[src/rtl/snn_pkg.sv]
// Shared constants and leak encodings for the spiking-network datapath.
package snn_pkg;

    localparam int WIDTH_DEFAULT = 6;
    localparam int MAX_VALUE     = (2 ** (WIDTH_DEFAULT - 1)) - 1;
    localparam int MIN_VALUE     = -(2 ** (WIDTH_DEFAULT - 1));

    typedef enum logic [1:0] {
        LEAK_NONE    = 2'd0,
        LEAK_HALF    = 2'd1,
        LEAK_QUARTER = 2'd2,
        LEAK_EIGHTH  = 2'd3
    } leak_e;

endpackage

[src/rtl/snn_membrane_bank_if.sv]
// Update request / result handshake bundle for snn_membrane_bank.
interface snn_membrane_bank_if
    import snn_pkg::*;
#(
    parameter int WIDTH = WIDTH_DEFAULT,
    parameter int IDX_W = 2
);
    logic                    in_valid;
    logic                    in_ready;
    logic [IDX_W-1:0]        in_idx;
    logic signed [WIDTH-1:0] in_z;

    logic                    out_valid;
    logic                    out_ready;
    logic [IDX_W-1:0]        out_idx;
    logic                    out_spike;
    logic signed [WIDTH-1:0] out_u;

    modport master (
        output in_valid, in_idx, in_z, out_ready,
        input  in_ready, out_valid, out_idx, out_spike, out_u
    );

    modport slave (
        input  in_valid, in_idx, in_z, out_ready,
        output in_ready, out_valid, out_idx, out_spike, out_u
    );
endinterface

[src/rtl/membrane_leak.sv]
// Combinational membrane leak: u - (u >>> k); arithmetic shift so magnitude never grows.
module membrane_leak
    import snn_pkg::*;
#(
    parameter int WIDTH = WIDTH_DEFAULT
) (
    input  logic signed [WIDTH-1:0] u,
    input  logic        [1:0]       leak_sel,
    output logic signed [WIDTH-1:0] u_leaked
);
    always_comb begin
        u_leaked = u;
        case (leak_sel)
            LEAK_HALF:    u_leaked = u - (u >>> 1);
            LEAK_QUARTER: u_leaked = u - (u >>> 2);
            LEAK_EIGHTH:  u_leaked = u - (u >>> 3);
            default:      u_leaked = u;
        endcase
    end
endmodule

[src/rtl/snn_membrane_bank.sv]
// Time-multiplexed LIF membrane store around an external batch_normalization stage.
// Define MEMBRANE_RESET_TO_ZERO_EN to zero the membrane on a spike instead of subtracting threshold.
module snn_membrane_bank
    import snn_pkg::*;
#(
    parameter int WIDTH   = WIDTH_DEFAULT,
    parameter int NEURONS = 4,
    parameter int IDX_W   = $clog2(NEURONS)
) (
    input  logic                    clk,
    input  logic                    rst_n,
    input  logic                    clear,
    input  logic signed [WIDTH-1:0] threshold,
    input  logic        [1:0]       leak_sel,
    output logic signed [WIDTH-1:0] u_to_bn,
    output logic signed [WIDTH-1:0] z_to_bn,
    input  logic signed [WIDTH-1:0] u_from_bn,
    snn_membrane_bank_if.slave      bus
);
    logic signed [WIDTH-1:0] mem [NEURONS];

    logic                    s1_valid;
    logic [IDX_W-1:0]        s1_idx;
    logic signed [WIDTH-1:0] s1_z;

    logic signed [WIDTH-1:0] mem_rd;
    logic signed [WIDTH-1:0] u_new;
    logic                    spike;
    logic                    advance;
    logic                    accept;
    logic                    in_idx_ok;

    // Index decode by comparison so out-of-range indices read zero instead of walking off the array.
    always_comb begin
        mem_rd = '0;
        for (int i = 0; i < NEURONS; i++) begin
            if (s1_idx == IDX_W'(i)) begin
                mem_rd = mem[i];
            end
        end
    end

    membrane_leak #(.WIDTH(WIDTH)) u_leak (
        .u        (mem_rd),
        .leak_sel (leak_sel),
        .u_leaked (u_to_bn)
    );

    assign z_to_bn = s1_z;
    assign spike   = (u_from_bn >= threshold);

`ifdef MEMBRANE_RESET_TO_ZERO_EN
    assign u_new = spike ? '0 : u_from_bn;
`else
    assign u_new = spike ? (u_from_bn - threshold) : u_from_bn;
`endif

    assign advance      = s1_valid && (!bus.out_valid || bus.out_ready);
    assign bus.in_ready = !clear && (!s1_valid || advance);
    assign accept       = bus.in_valid && bus.in_ready;
    assign in_idx_ok    = (int'(bus.in_idx) < NEURONS);

    // Write-back lands before the next S1 read, so same-index back-to-back needs no bypass.
    always_ff @(posedge clk or negedge rst_n) begin
        if (!rst_n) begin
            for (int i = 0; i < NEURONS; i++) begin
                mem[i] <= '0;
            end
        end else if (clear) begin
            for (int i = 0; i < NEURONS; i++) begin
                mem[i] <= '0;
            end
        end else if (advance) begin
            for (int i = 0; i < NEURONS; i++) begin
                if (s1_idx == IDX_W'(i)) begin
                    mem[i] <= u_new;
                end
            end
        end
    end

    // Out-of-range indices are consumed here but never become valid.
    always_ff @(posedge clk or negedge rst_n) begin
        if (!rst_n) begin
            s1_valid <= 1'b0;
            s1_idx   <= '0;
            s1_z     <= '0;
        end else if (clear) begin
            s1_valid <= 1'b0;
        end else if (accept) begin
            s1_valid <= in_idx_ok;
            s1_idx   <= bus.in_idx;
            s1_z     <= bus.in_z;
        end else if (advance) begin
            s1_valid <= 1'b0;
        end
    end

    always_ff @(posedge clk or negedge rst_n) begin
        if (!rst_n) begin
            bus.out_valid <= 1'b0;
            bus.out_idx   <= '0;
            bus.out_spike <= 1'b0;
            bus.out_u     <= '0;
        end else if (clear) begin
            bus.out_valid <= 1'b0;
        end else if (advance) begin
            bus.out_valid <= 1'b1;
            bus.out_idx   <= s1_idx;
            bus.out_spike <= spike;
            bus.out_u     <= u_new;
        end else if (bus.out_ready) begin
            bus.out_valid <= 1'b0;
        end
    end
endmodule

[src/flat_wrapper.sv]
// flat-port wrapper written by rule: the top's interface ports become plain ports
module snn_membrane_bank_flat import snn_pkg::*;
#(
    parameter int WIDTH   = WIDTH_DEFAULT,
    parameter int NEURONS = 4,
    parameter int IDX_W   = $clog2(NEURONS)
)
  (clk, rst_n, clear, threshold, leak_sel, u_to_bn, z_to_bn, u_from_bn, bus_in_valid, bus_in_idx, bus_in_z, bus_out_ready, bus_in_ready, bus_out_valid, bus_out_idx, bus_out_spike, bus_out_u);
  snn_membrane_bank_if #(.WIDTH(WIDTH), .IDX_W(IDX_W)) bus_i ();
  input  logic clk;
  input  logic rst_n;
  input  logic clear;
  input  logic signed [WIDTH-1:0] threshold;
  input  logic        [1:0] leak_sel;
  output logic signed [WIDTH-1:0] u_to_bn;
  output logic signed [WIDTH-1:0] z_to_bn;
  input  logic signed [WIDTH-1:0] u_from_bn;
  input wire logic [$bits(bus_i.in_valid)-1:0] bus_in_valid;
  input wire logic [$bits(bus_i.in_idx)-1:0] bus_in_idx;
  input wire logic [$bits(bus_i.in_z)-1:0] bus_in_z;
  input wire logic [$bits(bus_i.out_ready)-1:0] bus_out_ready;
  output wire logic [$bits(bus_i.in_ready)-1:0] bus_in_ready;
  output wire logic [$bits(bus_i.out_valid)-1:0] bus_out_valid;
  output wire logic [$bits(bus_i.out_idx)-1:0] bus_out_idx;
  output wire logic [$bits(bus_i.out_spike)-1:0] bus_out_spike;
  output wire logic [$bits(bus_i.out_u)-1:0] bus_out_u;
  assign bus_i.in_valid = bus_in_valid;
  assign bus_i.in_idx = bus_in_idx;
  assign bus_i.in_z = bus_in_z;
  assign bus_i.out_ready = bus_out_ready;
  assign bus_in_ready = bus_i.in_ready;
  assign bus_out_valid = bus_i.out_valid;
  assign bus_out_idx = bus_i.out_idx;
  assign bus_out_spike = bus_i.out_spike;
  assign bus_out_u = bus_i.out_u;
  snn_membrane_bank #(.WIDTH(WIDTH), .NEURONS(NEURONS), .IDX_W(IDX_W)) u_core (.clk(clk), .rst_n(rst_n), .clear(clear), .threshold(threshold), .leak_sel(leak_sel), .u_to_bn(u_to_bn), .z_to_bn(z_to_bn), .u_from_bn(u_from_bn), .bus(bus_i));
endmodule
[config.mk]
export PLATFORM = asap7
export DESIGN_NAME = snn_membrane_bank_flat
export DESIGN_NICKNAME = d
export VERILOG_FILES = /design/src/rtl/snn_pkg.sv /design/src/rtl/snn_membrane_bank_if.sv /design/src/rtl/membrane_leak.sv /design/src/rtl/snn_membrane_bank.sv /design/src/flat_wrapper.sv
export SDC_FILE = /design/constraint.sdc
export NUM_CORES = 1
export LEC_CHECK = 0
export ABC_AREA = 1
export BUFFER_PORTS_ARGS = -buffer_cell BUFx2_ASAP7_75t_R
export CAP_MARGIN = 15
export CORE_AREA = 1.5 1.5 10.6 10.8
export CORNER = BC
export DETAILED_ROUTE_END_ITERATION = 10
export DIE_AREA = 0 0 12.1 12.3
export GPL_TIMING_DRIVEN = 0
export PLACE_DENSITY = 0.87
export RECOVER_POWER = 25
export SYNTH_ARGS = -nofsm -noshare
export SYNTH_HDL_FRONTEND = slang
export SYNTH_SLANG_ARGS = --single-unit
[constraint.sdc]
# times in ps, capacitances in fF
create_clock -name clk -period 360 [get_ports clk]
set_input_delay 36 -clock clk [delete_from_list [all_inputs] [get_ports clk]]
set_output_delay 36 -clock clk [all_outputs]
set_load 0.5 [all_outputs]
Word level (Yosys, flattened, before mapping) --
Index checks and enable logic that the tools add are counted. W data, S select, Z words.
Storage, ports and cells: flip-flop bits (word level) 43, word-level logic and storage cells 63, bits of input ports 27, output and inout bits 23
Cells by class: eq/ne operators 6, bitwise gates (word level) 1, add/sub/neg operators 4, reductions and logical operators 22, mux-type cells 18, order comparisons 1
Operator list (count):
- $mux W6 | 9
- $mux W24 | 2
- $pmux W6 S3 | 1
- $reduce_and A2 Y1 | 6
- $reduce_bool A2 Y1 | 5
- $eq A2 B2 Y1 const B | 4
- $ge A6 B6 Y1 | 1
- $mux W1 | 6
- $reduce_bool A3 Y1 | 2
- $sub A6 B3 Y6 | 1
- $sub A6 B4 Y6 | 1
- $sub A6 B5 Y6 | 1
- $sub A6 B6 Y6 | 1
- $eq A2 B1 Y1 const B | 2
- $logic_and A1 B1 Y1 | 3
- $logic_not A1 Y1 | 3
- $logic_not A2 Y1 | 1
- $logic_or A1 B1 Y1 | 2
- $not A1 Y1 | 1

Longest topological paths before layout --
Gate-level depths: netlist of the first run.
word-level depth 8, mapped depth 14, gate-level depth less buffers 13

Cells and area by module --
A second synthesis of the first run with hierarchy kept.
Second synthesis, totals: cells, all modules 354, area total of the unflattened synthesis 45.081 um^2
By module, submodules not included:
- snn_membrane_bank | area each 37.500 um^2, cells an instance 285, instances 1
- membrane_leak | area each 7.582 um^2, cells an instance 69, instances 1

Least setup slack after synthesis of the first run --
Ideal clock, no wire load.
path type reg-to-output, start register u_core.s1_idx[0], end output u_to_bn[4], data required time 324.0 ps, data arrival time 239.5 ps, cell stages (with the launch flop) 14, setup slack 84.5 ps, buffers on the path 1, cells stage by stage DFFASRHQNx1 -> BUFx6f -> INVx5 -> NAND2x2 -> OAI21x1 -> OAI21x1 -> NOR2x1 -> OAI21x1 -> FAx1 -> AOI21x1 -> OAI21x1 -> INVx1 -> NAND2x1 -> NAND2x1
Between the ends: longest elaborated chain between the ends 7
RTL lines:
- start: declaration | line snn_membrane_bank.sv:23 | logic [IDX_W-1:0] s1_idx;
- start signal: assignment | line snn_membrane_bank.sv:92 | s1_idx <= bus.in_idx;
- $logic_not A2 Y1 | line snn_membrane_bank.sv:37 | if (s1_idx == IDX_W'(i)) begin
- $mux W6 (3 in series) | line snn_membrane_bank.sv:37
- $mux W6 (*) | line snn_membrane_bank.sv:37
- $sub A6 B3 Y6, or another cell as far along | line membrane_leak.sv:16 | LEAK_EIGHTH: u_leaked = u - (u >>> 3);
- $pmux W6 S3 (*) | line membrane_leak.sv:13 | case (leak_sel)
- end: declaration | line flat_wrapper.sv:15 | output logic signed [WIDTH-1:0] u_to_bn;
Mark *: on every way between the ends. The rest lies on a longest branch, timed or not.

Final worst setup path of the first run --
Same ends and word-level chain as after synthesis.

==> results.json, run 1 <==
{
  "status": "finished clean",
  "track_usage_pct": 7.256,
  "num_io_pins": 50,
  "post-route-cell-area_um2": 55.27,
  "tritoncts": "done",
  "power.static_leakage_uw": 0.02705,
  "adder_and_majority_cell_fraction_of_the_synthesized_area_pct": 0.8701,
  "synth-simple-area-share_pct": 26.26,
  "report.final.hold_viol_count": 0,
  "yosys_register_bits": 43,
  "layout.cells.most_common": "INVx1_ASAP7_75t_R",
  "post-route-period-util_pct": 96.04,
  "synth-compound-area-share_pct": 25.30,
  "synth.avg_cell_area_um2": 0.1261,
  "numClockSinks": 43,
  "postRouteAntennaNets": 0,
  "detailedRoute.firstPassIterationCount": 2,
  "ctsRootBufferMaster": "BUFx2_ASAP7_75t_R",
  "worst_setup_hold_path_clk_slew_ps": 31,
  "dominant_combinational_cell_family_by_area_after_synthesis": "simple AND/OR/NAND/NOR gates",
  "detailed_place_hpwl_um": 693.8,
  "slew_violations": 0,
  "clock.fmax_mhz": 2892,
  "vdd.ir_drop.worst_mv": 2.601,
  "hold_path_startpoint": "bus_in_z[3]",
  "setup_repair_after_global_routing_missed_its_margin": "no",
  "globalplace.congestion": 0.5345,
  "chipHeight_um": 12.30,
  "clockBufferDepth": 2,
  "most_used_cells_in_the_layout_excluding_fill_and_tap_cells": "INVx1_ASAP7_75t_R (66), BUFx2_ASAP7_75t_R (61), OAI21x1_ASAP7_75t_R (58)",
  "min_delay_path_class": "input port to flop",
  "timing.max_cap.violations": 0,
  "setup_viol": 0,
  "core-area_um2": 83.28,
  "number_of_global_route_vias_before_repair": 3138,
  "startpoint": "u_core.s1_idx[0]$_DFFE_PN0P_",
  "filler_cell_count": 450,
  "timing.reg2reg.worst_path_depth": 7,
  "cts.htree.levels": 2,
  "cell_area_after_synthesis_um2": 46.92,
  "worst_setup_path_end_kind": "output port",
  "setup.worst_path.start_class": "flop",
  "worstMarginPinSlew_ps": 151.9,
  "postCtsHoldBufs": 0,
  "timing.critical_path.required_ps": 324,
  "synth.yosys.seq_area_share_pct": 34.74,
  "drive_gt1_share_pct": 24.74,
  "syn_to_final_growth_pct": 17.81,
  "hold_depth": 2,
  "die_w_um": 12.10,
  "detailed_place.area_um2": 54.24,
  "initial_core_util_pct": 56.34,
  "clock-skew-final_ps": 4.343,
  "post_synth_num_cell_types": 29,
  "drt-wirelength-per-cell_um": 1.564,
  "worst-setup-path-type": "flop to output port",
  "setup_total_negative_slack_ps": 0,
  "ys_warn_count": 1,
  "wire_length_of_the_first_global_routing_pass_um": 1444,
  "gr_ovfl_total": 0,
  "floorplan.die_area_um2": 148.8,
  "synth_xor_area_share_pct": 3.418,
  "syn-instance-count": 372,
  "slew_headroom_pct": 52.54,
  "cp_data_arrival_time_ps": 310,
  "number_of_inserted_diodes": 0,
  "maximum_number_of_pins_on_one_net_before_global_route_repair": 44,
  "vias": 3278,
  "drt-vias-per-instance": 6.059,
  "power-per-cell-area_mw_per_mm2": 10620,
  "reg2reg_from": "u_core.bus.out_valid$_DFFE_PN0P_",
  "cts-buffers-inserted": 5,
  "layout.nets": 501,
  "row_cnt": 34,
  "clkLatencyLatePin_ps": 41,
  "finalCriticalPeriod_ps": 345.7,
  "worstPathMaxFanout": 10,
  "route.detailed.drc": 0,
  "finalWirelength_um": 846,
  "placement.io_buffers": 48,
  "drt_iter0_markers": 101
}
[power by group]
part / total, uW / switching (uW) / internal [uW]
logic: 296 / 170 / 126
clock network: 105 / 62.9 / 42.0
registers: 186 / 16.5 / 170
total: 587 / 250 / 338
[sequential cells by signal, indices dropped and copies added, names as in the netlist]
register,count
u_core.bus.out_idx,2
u_core.bus.out_spike,1
u_core.bus.out_u,6
u_core.bus.out_valid,1
u_core.mem,24
u_core.s1_idx,2
u_core.s1_valid,1
u_core.z_to_bn,6
[Yosys cell counts]
master | number | area (um^2)
TIEHIx1_ASAP7_75t_R | 1 | 0.04374
BUFx12f_ASAP7_75t_R | 1 | 0.2624
OAI21x1_ASAP7_75t_R | 58 | 6.765
OAI22x1_ASAP7_75t_R | 2 | 0.2916
AO21x1_ASAP7_75t_R | 21 | 1.837
DFFASRHQNx1_ASAP7_75t_R | 43 | 16.30
AND2x4_ASAP7_75t_R | 1 | 0.1458
NOR2x2_ASAP7_75t_R | 2 | 0.2916
AND2x2_ASAP7_75t_R | 12 | 1.050
INVx2_ASAP7_75t_R | 3 | 0.1750
FAx1_ASAP7_75t_R | 2 | 0.4082
XNOR2x2_ASAP7_75t_R | 5 | 0.8019
OA21x2_ASAP7_75t_R | 12 | 1.225
INVx3_ASAP7_75t_R | 1 | 0.07290
INVx5_ASAP7_75t_R | 1 | 0.1021
BUFx6f_ASAP7_75t_R | 2 | 0.2916
NOR2x1_ASAP7_75t_R | 41 | 3.587
AOI211x1_ASAP7_75t_R | 1 | 0.1750
NAND2x1_ASAP7_75t_R | 52 | 4.549
AOI22x1_ASAP7_75t_R | 2 | 0.2916
AOI21x1_ASAP7_75t_R | 11 | 1.283
AND3x1_ASAP7_75t_R | 3 | 0.2624
BUFx2_ASAP7_75t_R | 8 | 0.5832
XOR2x2_ASAP7_75t_R | 5 | 0.8019
INVx1_ASAP7_75t_R | 66 | 2.887
OR2x2_ASAP7_75t_R | 1 | 0.08748
NAND3x1_ASAP7_75t_R | 8 | 1.283
NOR3x1_ASAP7_75t_R | 3 | 0.4811
NAND2x2_ASAP7_75t_R | 4 | 0.5832
[layout make-up]
class | instances | area (um^2) | share of cell area (%)
plain buffers | 11 | 1.137 | 2.058
flip-flops and latches | 43 | 16.30 | 29.49
inverters | 71 | 3.237 | 5.856
tie cells | 43 | 1.881 | 3.403
clock inverters | 2 | 0.1750 | 0.3165
repair buffers | 51 | 3.762 | 6.806
well taps | 68 | 1.983 | 3.587
multi-input cells | 246 | 26.20 | 47.40
clock buffers | 6 | 0.5978 | 1.082
[timing repair]
item                       4_1_cts  5_1_grt
setup buffers                    0        3
setup endpoints to repair        0        3
gates resized for setup          0        0
[final timing paths]
kind,slack [ps],end
worst min-delay path,4,u_core.z_to_bn[3]$_DFFE_PN0P_
worst max register to register,134,u_core.mem[9]$_DFFE_PN0P_
min in group asynchronous,15,u_core.mem[10]$_DFFE_PN0P_
max in group asynchronous,309,u_core.mem[16]$_DFFE_PN0P_
worst max-delay path,14,u_to_bn[4]
worst min register to register,39,u_core.bus.out_u[5]$_DFFE_PN0P_
[metal layers]
layer  wire [um]  vias to the layer above  track usage, %
M4            64                       33           1.747
M7             0                        -               0
M1             -                     1311               -
M5            31                        0           2.161
M3           449                      165           15.40
M6             0                        0               0
M2           300                     1769           15.84
[critical path: stages, from the launching register on]
cell	delay, ps
DFFASRHQNx1_ASAP7_75t_R	51
BUFx6f_ASAP7_75t_R	22
INVx5_ASAP7_75t_R	12
NOR2x1_ASAP7_75t_R	14
NAND2x1_ASAP7_75t_R	15
NAND2x2_ASAP7_75t_R	11
OAI21x1_ASAP7_75t_R	12
OAI21x1_ASAP7_75t_R	12
OAI21x1_ASAP7_75t_R	21
FAx1_ASAP7_75t_R	22
AOI21x1_ASAP7_75t_R	18
OAI21x1_ASAP7_75t_R	11
INVx1_ASAP7_75t_R	9
NAND2x1_ASAP7_75t_R	7
NAND2x1_ASAP7_75t_R	9
BUFx2_ASAP7_75t_R	13
[metrics by stage]
step | std cells | power (uW) | setup slack [ps] | util [%] | hold WS [ps]
CTS | 538 | 585.9 | 0.4376 | 66.05 | 3.046
finish | 541 | 587.1 | 14.25 | 66.37 | 3.743
global route | 541 | 610.7 | 0.7085 | 66.37 | 0.8450
detailed placement | 530 | 483.5 | 50.79 | 65.13 | 38.51
global placement | 530 | 478.8 | 52.28 | 65.13 | 38.36
floorplan | 414 | 421.3 | 84.52 | - | 19.10
[cells by family (layout without fill, tap and decap cells)]
family                   count (synthesis)  count (layout)
AND/OR/NAND/NOR                        127             127
AO/OA/AOI/OAI                          107             107
buffers and inverters                   82             141
flip-flops                              43              43
XOR/XNOR                                10              10
adder cells (fa/ha/maj)                  2               2
other                                    1              43
Power figures use the tool's default switching activity.
==> run 2: changes to the inputs <==
==> constraint.sdc (replaced) <==
# times in ps, capacitances in fF
create_clock -name clk -period 360 [get_ports clk]
set_input_delay 18 -clock clk [delete_from_list [all_inputs] [get_ports clk]]
set_output_delay 18 -clock clk [all_outputs]
set_load 0.5 [all_outputs]
==> run 2 against run 1 <==
  * The flow now finishes with violations (negative hold slack)
  * Sequential share of layout area shrank 0.55 points
  * Register-to-register slack is essentially flat
  * Die area is the same
  * Largest power group unchanged
==> results.json, run 2 (same netlist as run 1, synthesis figures left out) <==
{
  "reg2reg_from": "u_core.bus.out_valid$_DFFE_PN0P_",
  "number_of_inserted_diodes": 0,
  "detailroute.wirelength.m3_um": 452,
  "num_io_pins": 50,
  "worst-r2r-setup-slack_ps": 134,
  "ctsRootBufferMaster": "BUFx2_ASAP7_75t_R",
  "number_of_global_route_vias_before_repair": 3235,
  "routedLengthm2_um": 302,
  "timing.reg2reg.worst_path_depth": 7,
  "layout.nets": 516,
  "setup.worst_path.start_class": "flop",
  "status": "complete, but fails checks",
  "wire_length_of_the_first_global_routing_pass_um": 1474,
  "detailed_place_hpwl_um": 693.8,
  "hold_ws_ps": -3.679,
  "drive_gt1_share_pct": 27.05,
  "cts.htree.levels": 2,
  "vdd.ir_drop.worst_mv": 2.569,
  "critical_path_cell_count": 14,
  "violated_checks": "negative hold slack",
  "track_usage_pct": 7.398,
  "post-place-cells": 530,
  "reg_with_most_ffs": "u_core.mem",
  "floorplan.die_area_um2": 148.8,
  "worst-setup-path-type": "flop to output port",
  "worstSetupEndpoint": "u_to_bn[4]",
  "power.static_leakage_uw": 0.02759,
  "chipHeight_um": 12.30,
  "slew_headroom_pct": 52.79,
  "numClockSinks": 43,
  "setup_viol": 0,
  "most_used_cells_in_the_layout_excluding_fill_and_tap_cells": "BUFx2_ASAP7_75t_R (79), INVx1_ASAP7_75t_R (66), OAI21x1_ASAP7_75t_R (58)",
  "gr_ovfl_total": 0,
  "placement.io_buffers": 48,
  "globalplace.congestion": 0.5345,
  "critPathSlowestCell": "DFFASRHQNx1_ASAP7_75t_R",
  "cts-resized-gates": 0,
  "tritoncts": "done",
  "min_delay_path_class": "input port to async pin",
  "postCtsSetupBuffers": 0,
  "route.detailed.drc": 0,
  "slew_violations": 0,
  "drt-vias-per-instance": 6.023,
  "timing.max_cap.violations": 0,
  "post-route-cell-area_um2": 56.32,
  "clock-skew-final_ps": 4.395,
  "row_cnt": 34,
  "worst_path_dominant_cell_family": "compound AO/OA/AOI/OAI gates",
  "drt-wirelength-per-cell_um": 1.531,
  "worst_setup_hold_path_clk_slew_ps": 32,
  "report.final.hold_viol_count": 12,
  "rr_endpoint": "u_core.mem[2]$_DFFE_PN0P_",
  "detailed_place.area_um2": 54.24,
  "crit_top_cell": "OAI21x1_ASAP7_75t_R",
  "clkLatencyLatePin_ps": 41,
  "drt_iter0_markers": 82,
  "critical_path_cell_sequence": "BUFx6f -> INVx5 -> NAND2x2 -> OAI21x1 -> OAI21x1 -> NOR2x1 -> OAI21x1 -> FAx1 -> AOI21x1 -> OAI21x1 -> INVx1 -> NAND2x1 -> NAND2x1 -> BUFx2",
  "finalWirelength_um": 851,
  "final_cell_count_no_fill": 556,
  "core-area_um2": 83.28,
  "finalCriticalPeriod_ps": 343.4,
  "worstPathBufferInverterCount": 4,
  "worst_setup_path_end_kind": "output port",
  "clock.fmax_mhz": 2912,
  "post-route-period-util_pct": 95.38,
  "detailedRoute.firstPassIterationCount": 2,
  "cp_data_arrival_time_ps": 325,
  "layout.cells.most_common": "BUFx2_ASAP7_75t_R",
  "cp_slowest_stage_delay_ps": 56,
  "setup_total_negative_slack_ps": 0,
  "worstMarginPinSlew_ps": 151.1,
  "power-per-cell-area_mw_per_mm2": 10430,
  "totalPowerFinal_uw": 587.7,
  "syn_to_final_growth_pct": 20.04,
  "setup_repair_after_global_routing_missed_its_margin": "no",
  "vias": 3349,
  "maximum_number_of_pins_on_one_net_before_global_route_repair": 44,
  "cts-buffers-inserted": 5,
  "timing.critical_path.required_ps": 342,
  "largest_reg_flops": 24,
  "postRouteAntennaNets": 0,
  "worstPathMaxFanout": 10,
  "clockBufferDepth": 2,
  "initial_core_util_pct": 56.34,
  "die_w_um": 12.10,
  "m4_wirelength_um": 64,
  "startpoint": "u_core.s1_idx[0]$_DFFE_PN0P_"
}
## run 2: changes by cell type in the layout (fill, tap and decap cells not counted), sizes merged
cell,before,now
BUF,68,83
## run 2: power breakdown
part           switching, uW  leakage [uW]  internal (uW)
logic                    170        0.0223            126
clock network           63.6      0.000576           42.0
registers               16.8       0.00476            170
total                    250        0.0276            337
## run 2: area by class of cell
cell class	instances	area [um^2]
plain buffers	11	1.137
clock buffers	6	0.5978
clock inverters	2	0.1750
fillers	447	26.96
inverters	71	3.237
multi-input cells	246	26.20
flip-flops and latches	43	16.30
well taps	68	1.983
tie cells	43	1.881
repair buffers	66	4.811
## run 2: worst min-delay path by stage
stage | to | start | slack [ps]
finish | u_core.mem[15]$_DFFE_PN0P_ | rst_n | -4
global route | u_core.s1_valid$_DFFE_PN0P_ | bus_in_valid | 0.08
CTS | u_core.mem[8]$_DFFE_PN0P_ | rst_n | 0.6
detailed placement | u_core.z_to_bn[1]$_DFFE_PN0P_ | bus_in_z[1] | 33
global placement | u_core.z_to_bn[0]$_DFFE_PN0P_ | bus_in_z[0] | 33
floorplan | u_core.bus.out_idx[0]$_DFFE_PN0P_ | rst_n | 1
## run 2: what timing repair did
action	4_1_cts	5_1_grt
endpoints found under the hold margin	10	0
hold buffers	18	0
setup endpoints to repair	0	0
## run 2: metrics by stage
stage                     util [%]  hold slack, ps  setup WS, ps
after CTS                    67.63          0.5858         18.44
after global routing         67.63         0.08370         2.644
after global placement       65.13           32.92         70.28
after floorplan                  -           1.097         102.5
final                        67.63          -3.679         16.64
after detailed placement     65.13           33.13         68.79
## run 2: routing by layer
layer	vias up	part of all wire, %	global-route usage [%]
M4	33	7.5	1.694
M2	1804	35	16.11
M1	1341	-	-
M5	0	3.8	2.161
M6	0	0	0
M3	171	53	15.83
M7	-	0	0
## run 2: worst register-to-register path: cells and delay by family, from the launching register on
| kind | cells | stage delay [ps] |
|---|---|---|
| simple gates | 3 | 58 |
| buf+inv | 2 | 68 |
| compound gates | 2 | 36 |
| flops | 1 | 50 |
